<file path="src/rtl/ast_arb_pkg.sv">
// rtl/ast_arb_pkg.sv - shared state type and width constants for the packet arbiter
package ast_arb_pkg;

  localparam int DATA_WIDTH_DEF = 8;
  localparam int DROP_W = 16;

  typedef enum logic {
    IDLE = 1'b0,
    BUSY = 1'b1
  } arb_state_t;

endpackage

</file>
<file path="src/rtl/ast_packet_arbiter_if.sv">
// rtl/ast_packet_arbiter_if.sv - two Avalon-ST sinks, one source, control and status of the arbiter
interface ast_packet_arbiter_if #(
  parameter int DATA_WIDTH = ast_arb_pkg::DATA_WIDTH_DEF
);
  import ast_arb_pkg::*;

  logic [DATA_WIDTH-1:0] din0_data;
  logic                  din0_startofpacket;
  logic                  din0_endofpacket;
  logic                  din0_valid;
  logic                  din0_ready;
  logic [DATA_WIDTH-1:0] din1_data;
  logic                  din1_startofpacket;
  logic                  din1_endofpacket;
  logic                  din1_valid;
  logic                  din1_ready;
  logic [DATA_WIDTH-1:0] dout_data;
  logic                  dout_startofpacket;
  logic                  dout_endofpacket;
  logic                  dout_valid;
  logic                  dout_ready;
  logic                  enable;
  logic [1:0]            grant;
  logic [DROP_W-1:0]     drop_count;

  modport slave (
    input  din0_data, din0_startofpacket, din0_endofpacket, din0_valid,
    input  din1_data, din1_startofpacket, din1_endofpacket, din1_valid,
    input  dout_ready, enable,
    output din0_ready, din1_ready,
    output dout_data, dout_startofpacket, dout_endofpacket, dout_valid,
    output grant, drop_count
  );

  modport master (
    output din0_data, din0_startofpacket, din0_endofpacket, din0_valid,
    output din1_data, din1_startofpacket, din1_endofpacket, din1_valid,
    output dout_ready, enable,
    input  din0_ready, din1_ready,
    input  dout_data, dout_startofpacket, dout_endofpacket, dout_valid,
    input  grant, drop_count
  );

endinterface

</file>
<file path="src/rtl/ast_sat_counter.sv">
// rtl/ast_sat_counter.sv - counter that adds 0..2 per cycle and sticks at all-ones
module ast_sat_counter
  import ast_arb_pkg::*;
#(
  parameter int WIDTH = DROP_W
) (
  input  logic             clock,
  input  logic             reset,
  input  logic [1:0]       inc,
  output logic [WIDTH-1:0] count
);

  logic [WIDTH:0] sum;

  // One spare bit is enough: the largest sum is all-ones plus two.
  assign sum = {1'b0, count} + {{(WIDTH-1){1'b0}}, inc};

  always_ff @(posedge clock) begin
    if (reset) begin
      count <= '0;
    end else if (sum[WIDTH]) begin
      count <= '1;
    end else begin
      count <= sum[WIDTH-1:0];
    end
  end

endmodule

</file>
<file path="src/rtl/ast_packet_arbiter.sv">
// rtl/ast_packet_arbiter.sv - round-robin packet arbiter merging two Avalon-ST streams into one
module ast_packet_arbiter
  import ast_arb_pkg::*;
#(
  parameter int DATA_WIDTH = DATA_WIDTH_DEF
) (
  input  logic               clock,
  input  logic               reset,
  ast_packet_arbiter_if.slave bus
);

  arb_state_t state, state_next, state_eff;
  logic owner, owner_next, last_owner, last_owner_next;
  logic cand0, cand1, orphan0, orphan1;
  logic ready0, ready1, sel_valid, sel_sop, sel_eop;
  logic [DATA_WIDTH-1:0] sel_data;
  logic [1:0] grant, drop_inc;
  logic [DROP_W-1:0] drop_count;

  // While reset is held the outputs already behave as IDLE.
  assign state_eff = reset ? IDLE : state;
  assign cand0     = bus.enable & bus.din0_valid & bus.din0_startofpacket;
  assign cand1     = bus.enable & bus.din1_valid & bus.din1_startofpacket;
  assign orphan0   = bus.din0_valid & ~bus.din0_startofpacket;
  assign orphan1   = bus.din1_valid & ~bus.din1_startofpacket;

  always_comb begin
    state_next      = state_eff;
    owner_next      = owner;
    last_owner_next = last_owner;
    ready0          = 1'b0;
    ready1          = 1'b0;
    sel_valid       = 1'b0;
    sel_sop         = 1'b0;
    sel_eop         = 1'b0;
    sel_data        = '0;
    grant           = 2'b00;
    drop_inc        = 2'd0;
    case (state_eff)
      IDLE: begin
        // Mid-packet beats with no owner are swallowed; sop beats wait for a grant.
        ready0   = orphan0;
        ready1   = orphan1;
        drop_inc = {1'b0, orphan0} + {1'b0, orphan1};
        if (cand0 && cand1) begin
          owner_next = ~last_owner;
          state_next = BUSY;
        end else if (cand0 || cand1) begin
          owner_next = cand1;
          state_next = BUSY;
        end
      end
      BUSY: begin
        if (owner) begin
          sel_valid = bus.din1_valid;
          sel_sop   = bus.din1_startofpacket;
          sel_eop   = bus.din1_endofpacket;
          sel_data  = bus.din1_data;
          ready1    = bus.dout_ready;
          grant     = 2'b10;
        end else begin
          sel_valid = bus.din0_valid;
          sel_sop   = bus.din0_startofpacket;
          sel_eop   = bus.din0_endofpacket;
          sel_data  = bus.din0_data;
          ready0    = bus.dout_ready;
          grant     = 2'b01;
        end
        if (sel_valid && bus.dout_ready && sel_eop) begin
          last_owner_next = owner;
          state_next      = IDLE;
        end
      end
    endcase
  end

  always_ff @(posedge clock) begin
    if (reset) begin
      state      <= IDLE;
      owner      <= 1'b0;
      last_owner <= 1'b1;
    end else begin
      state      <= state_next;
      owner      <= owner_next;
      last_owner <= last_owner_next;
    end
  end

  ast_sat_counter #(.WIDTH(DROP_W)) u_drop_counter (
    .clock (clock),
    .reset (reset),
    .inc   (drop_inc),
    .count (drop_count)
  );

  assign bus.din0_ready         = ready0;
  assign bus.din1_ready         = ready1;
  assign bus.dout_valid         = sel_valid;
  assign bus.dout_startofpacket = sel_sop;
  assign bus.dout_endofpacket   = sel_eop;
  assign bus.dout_data          = sel_data;
  assign bus.grant              = grant;
  assign bus.drop_count         = drop_count;

endmodule

</file>
<file path="src/flat_wrapper.sv">
// flat-port wrapper written by rule: the top's interface ports become plain ports
module ast_packet_arbiter_flat import ast_arb_pkg::*;
#(
  parameter int DATA_WIDTH = DATA_WIDTH_DEF
)
  (clock, reset, bus_din0_data, bus_din0_startofpacket, bus_din0_endofpacket, bus_din0_valid, bus_din1_data, bus_din1_startofpacket, bus_din1_endofpacket, bus_din1_valid, bus_dout_ready, bus_enable, bus_din0_ready, bus_din1_ready, bus_dout_data, bus_dout_startofpacket, bus_dout_endofpacket, bus_dout_valid, bus_grant, bus_drop_count);
  ast_packet_arbiter_if #(.DATA_WIDTH(DATA_WIDTH)) bus_i ();
  input  logic clock;
  input  logic reset;
  input wire logic [$bits(bus_i.din0_data)-1:0] bus_din0_data;
  input wire logic [$bits(bus_i.din0_startofpacket)-1:0] bus_din0_startofpacket;
  input wire logic [$bits(bus_i.din0_endofpacket)-1:0] bus_din0_endofpacket;
  input wire logic [$bits(bus_i.din0_valid)-1:0] bus_din0_valid;
  input wire logic [$bits(bus_i.din1_data)-1:0] bus_din1_data;
  input wire logic [$bits(bus_i.din1_startofpacket)-1:0] bus_din1_startofpacket;
  input wire logic [$bits(bus_i.din1_endofpacket)-1:0] bus_din1_endofpacket;
  input wire logic [$bits(bus_i.din1_valid)-1:0] bus_din1_valid;
  input wire logic [$bits(bus_i.dout_ready)-1:0] bus_dout_ready;
  input wire logic [$bits(bus_i.enable)-1:0] bus_enable;
  output wire logic [$bits(bus_i.din0_ready)-1:0] bus_din0_ready;
  output wire logic [$bits(bus_i.din1_ready)-1:0] bus_din1_ready;
  output wire logic [$bits(bus_i.dout_data)-1:0] bus_dout_data;
  output wire logic [$bits(bus_i.dout_startofpacket)-1:0] bus_dout_startofpacket;
  output wire logic [$bits(bus_i.dout_endofpacket)-1:0] bus_dout_endofpacket;
  output wire logic [$bits(bus_i.dout_valid)-1:0] bus_dout_valid;
  output wire logic [$bits(bus_i.grant)-1:0] bus_grant;
  output wire logic [$bits(bus_i.drop_count)-1:0] bus_drop_count;
  assign bus_i.din0_data = bus_din0_data;
  assign bus_i.din0_startofpacket = bus_din0_startofpacket;
  assign bus_i.din0_endofpacket = bus_din0_endofpacket;
  assign bus_i.din0_valid = bus_din0_valid;
  assign bus_i.din1_data = bus_din1_data;
  assign bus_i.din1_startofpacket = bus_din1_startofpacket;
  assign bus_i.din1_endofpacket = bus_din1_endofpacket;
  assign bus_i.din1_valid = bus_din1_valid;
  assign bus_i.dout_ready = bus_dout_ready;
  assign bus_i.enable = bus_enable;
  assign bus_din0_ready = bus_i.din0_ready;
  assign bus_din1_ready = bus_i.din1_ready;
  assign bus_dout_data = bus_i.dout_data;
  assign bus_dout_startofpacket = bus_i.dout_startofpacket;
  assign bus_dout_endofpacket = bus_i.dout_endofpacket;
  assign bus_dout_valid = bus_i.dout_valid;
  assign bus_grant = bus_i.grant;
  assign bus_drop_count = bus_i.drop_count;
  ast_packet_arbiter #(.DATA_WIDTH(DATA_WIDTH)) u_core (.clock(clock), .reset(reset), .bus(bus_i));
endmodule
</file>
<file path="config.mk">
export PLATFORM = ihp-sg13g2
export DESIGN_NAME = ast_packet_arbiter_flat
export DESIGN_NICKNAME = d
export VERILOG_FILES = /design/src/rtl/ast_arb_pkg.sv /design/src/rtl/ast_packet_arbiter_if.sv /design/src/rtl/ast_sat_counter.sv /design/src/rtl/ast_packet_arbiter.sv /design/src/flat_wrapper.sv
export SDC_FILE = /design/constraint.sdc
export NUM_CORES = 1
export LEC_CHECK = 0
export BUFFER_PORTS_ARGS = -buffer_cell sg13g2_buf_1
export CAP_MARGIN = 0
export CORE_UTILIZATION = 34
export CTS_CLUSTER_DIAMETER = 80
export DETAILED_ROUTE_END_ITERATION = 6
export PLACE_DENSITY_LB_ADDON = 0.25
export SYNTH_ARGS = -nofsm -noshare
export SYNTH_HDL_FRONTEND = slang
export SYNTH_SLANG_ARGS = --single-unit
</file>
<file path="constraint.sdc">
create_clock -name clock -period 2.5 [get_ports clock]
set_clock_uncertainty 0.2 [all_clocks]
set_input_delay 0.375 -clock clock [delete_from_list [all_inputs] [get_ports clock]]
set_output_delay 0.375 -clock clock [all_outputs]
set_load 0.01 [all_outputs]
</file>
==> flow_summary.ini <==
[sta]
drv_fanout = 0
period_minus_slack_ns = 1.595
fmax_ghz = 0.6269
setup_tns_ns = 0
setup_viol = 0
slew_headroom_pct = 89.17
rsz0062_at_grt = false
worst_pin_slew_ns = 0.2715
slew_viol_final = 0
period_share_pct = 63.81
hold_violations = 0

[placed_design]
dp_hpwl_um = 4449
place_area_mm2 = 0.002854
io_buffer_count = 56
finalWeightedCongestion = 0.4837
placed_cells = 242

[final_layout]
drive_gt1_share_pct = 4.435
fin_cells = 248
seq_area_um2 = 930.8
syn2layout_area_growth_pct = 24.50
fillers = 438
nets = 275
final_core_util_pct = 44.74
design_area_mm2 = 0.002932
multi_input_area_mm2 = 0.001250
n_antenna_cell = 0

[logic_synthesis]
synth.distinct_cells = 28
synth_top_area_share_pct = 39.52
ys.flop_type = dfrbpq_1
syn_area_per_cell_um2 = 14.10
ys_seq_area_share_pct = 39.52
synthTopCellsByCount = nand2_1, a21oi_1, dfrbpq_1, inv_1, xnor2_1
synth_area_leaders = dfrbpq_1, a21oi_1, nand2_1
synth_cells = 167
ys_seq_elements = 19
ys.warnings.count = 1
synthMostInstantiatedCell = nand2_1
synth_area_leader_cell = dfrbpq_1
syn-cell-area_mm2 = 0.002355

[clock_tree]
cts_resized = 0
cts_setup_buffers = 0
cts.htree.levels = 2
numClockSinks = 19
root_buffer = buf_4
cts.clk_slew.worst_paths_ns = 0.04
ctsHoldBuffers = 0
cts_tree = done
clk_latency_ns = 0.19
cts_buffer_depth = 2
cts_made_buffers = 5

[die]
io_pins = 57
core_mm2 = 0.006554
die_y_um = 118.2
well_tap_count = 0
dieArea_mm2 = 0.01398
rows = 21
fp.dieW_um = 118.2
start_util_pct = 35.94

[status]
status = finished, final reports clean

[route]
routed_wl_um = 5306
route.detailed.drc = 0
vias = 1357
ant_nets = 0
wl_metal2_um = 3071
dr_wl_metal4_um = 50
vias_per_cell = 5.472
dr.pass1.iters = 4
wl_per_cell_um = 21.40
route.metal3.wl_um = 2185
drtIter0Drc = 45

[global_route]
grt_max_degree = 9
grt-ovfl-total = 0
antenna_found_initial = 0
grt_pass1_vias = 1343
track_usage_pct = 5.318
grt_pass1_wl_um = 8265

[hold_path]
worstHoldPathType = reg -> reg

[power]
power_uw = 626.3
p_leak_uw = 0.2292
vdd_drop_max_v = 0.001516
power_density_mw_per_mm2 = 213.6

[job]
maxCapViolations = 0

[critical_path]
critical_path_class = in -> reg
worstSetupEndpointType = flip-flop
crit_required_ns = 2.35
arrival_ns = 1.44
critPathLaunchType = input pin
critPathMaxFanout = 8
[sequential cells by signal, summed over array words and instances (netlist names)]
signal,count
u_core.u_drop_counter.count,16
u_core.last_owner,1
u_core.owner,1
u_core.state,1
[worst paths after layout]
check                                               to                       from  cells after the start  slack (ns)
max          u_core.u_drop_counter.count[7]$_SDFF_PP0_             bus_din1_valid                      7        0.90
min                          u_core.owner$_SDFFE_PP0P_  u_core.owner$_SDFFE_PP0P_                      2        0.12
max reg2reg  u_core.u_drop_counter.count[7]$_SDFF_PP0_    u_core.state$_SDFF_PP0_                      6        0.97
min reg2reg                  u_core.owner$_SDFFE_PP0P_  u_core.owner$_SDFFE_PP0P_                      2        0.12
[where the power goes]
part	total (uW)	internal, uW	switching, uW
clock	140	74.5	64.8
combinational	66.1	25.0	41.1
sequential	421	416	4.34
[metal layers]
layer / track usage (%) / vias up / share of wire, %
Metal5: 0 / - / 0
Metal4: 0 / 0 / 0.94
Metal3: 8.399 / 12 / 41
Metal2: 13.50 / 606 / 58
Metal1: - / 739 / -
[logic make-up after synthesis]
family / share of synthesized area [%]
DFF: 39.52
buffers and inverters: 7.088
and+or+nand+nor: 30.97
xor gates and xnor gates: 6.780
other: 0.3082
AOI/OAI and AO/OA: 15.33
[per-stage QoR]
stage	hold slack [ns]	setup WS, ns
after floorplan	0.08725	1.033
after global placement	0.1064	0.7368
after detailed placement	0.1095	0.7230
final	0.1213	0.9047
after CTS	0.1216	0.8984
after global routing	0.1418	0.7524
[area by class of cell]
class / instances / share of cell area [%]
multi-input combinational: 128 / 42.64
sequential: 19 / 31.75
timing repair buffer: 67 / 16.58
tie: 19 / 4.703
clock buffer: 5 / 2.475
inverter: 9 / 1.671
clock inverter: 1 / 0.1856
[worst max-delay path: stages]
cell	delay, ns
buf_1	0.07
nor2b_2	0.15
a21oi_1	0.18
buf_1	0.17
nor4_1	0.27
nand2_1	0.11
a221oi_1	0.12
[placed cells by master, fill, tap and decap left out, drive strengths merged, types with 6 or more instances in the layout]
cell type,instances
nor4,6
nor3,9
xnor2,9
a21oi,31
tiehi,19
buf,72
nand2,33
nand3,8
inv,10
dfrbpq,19
(Power assumes the default switching activity.)
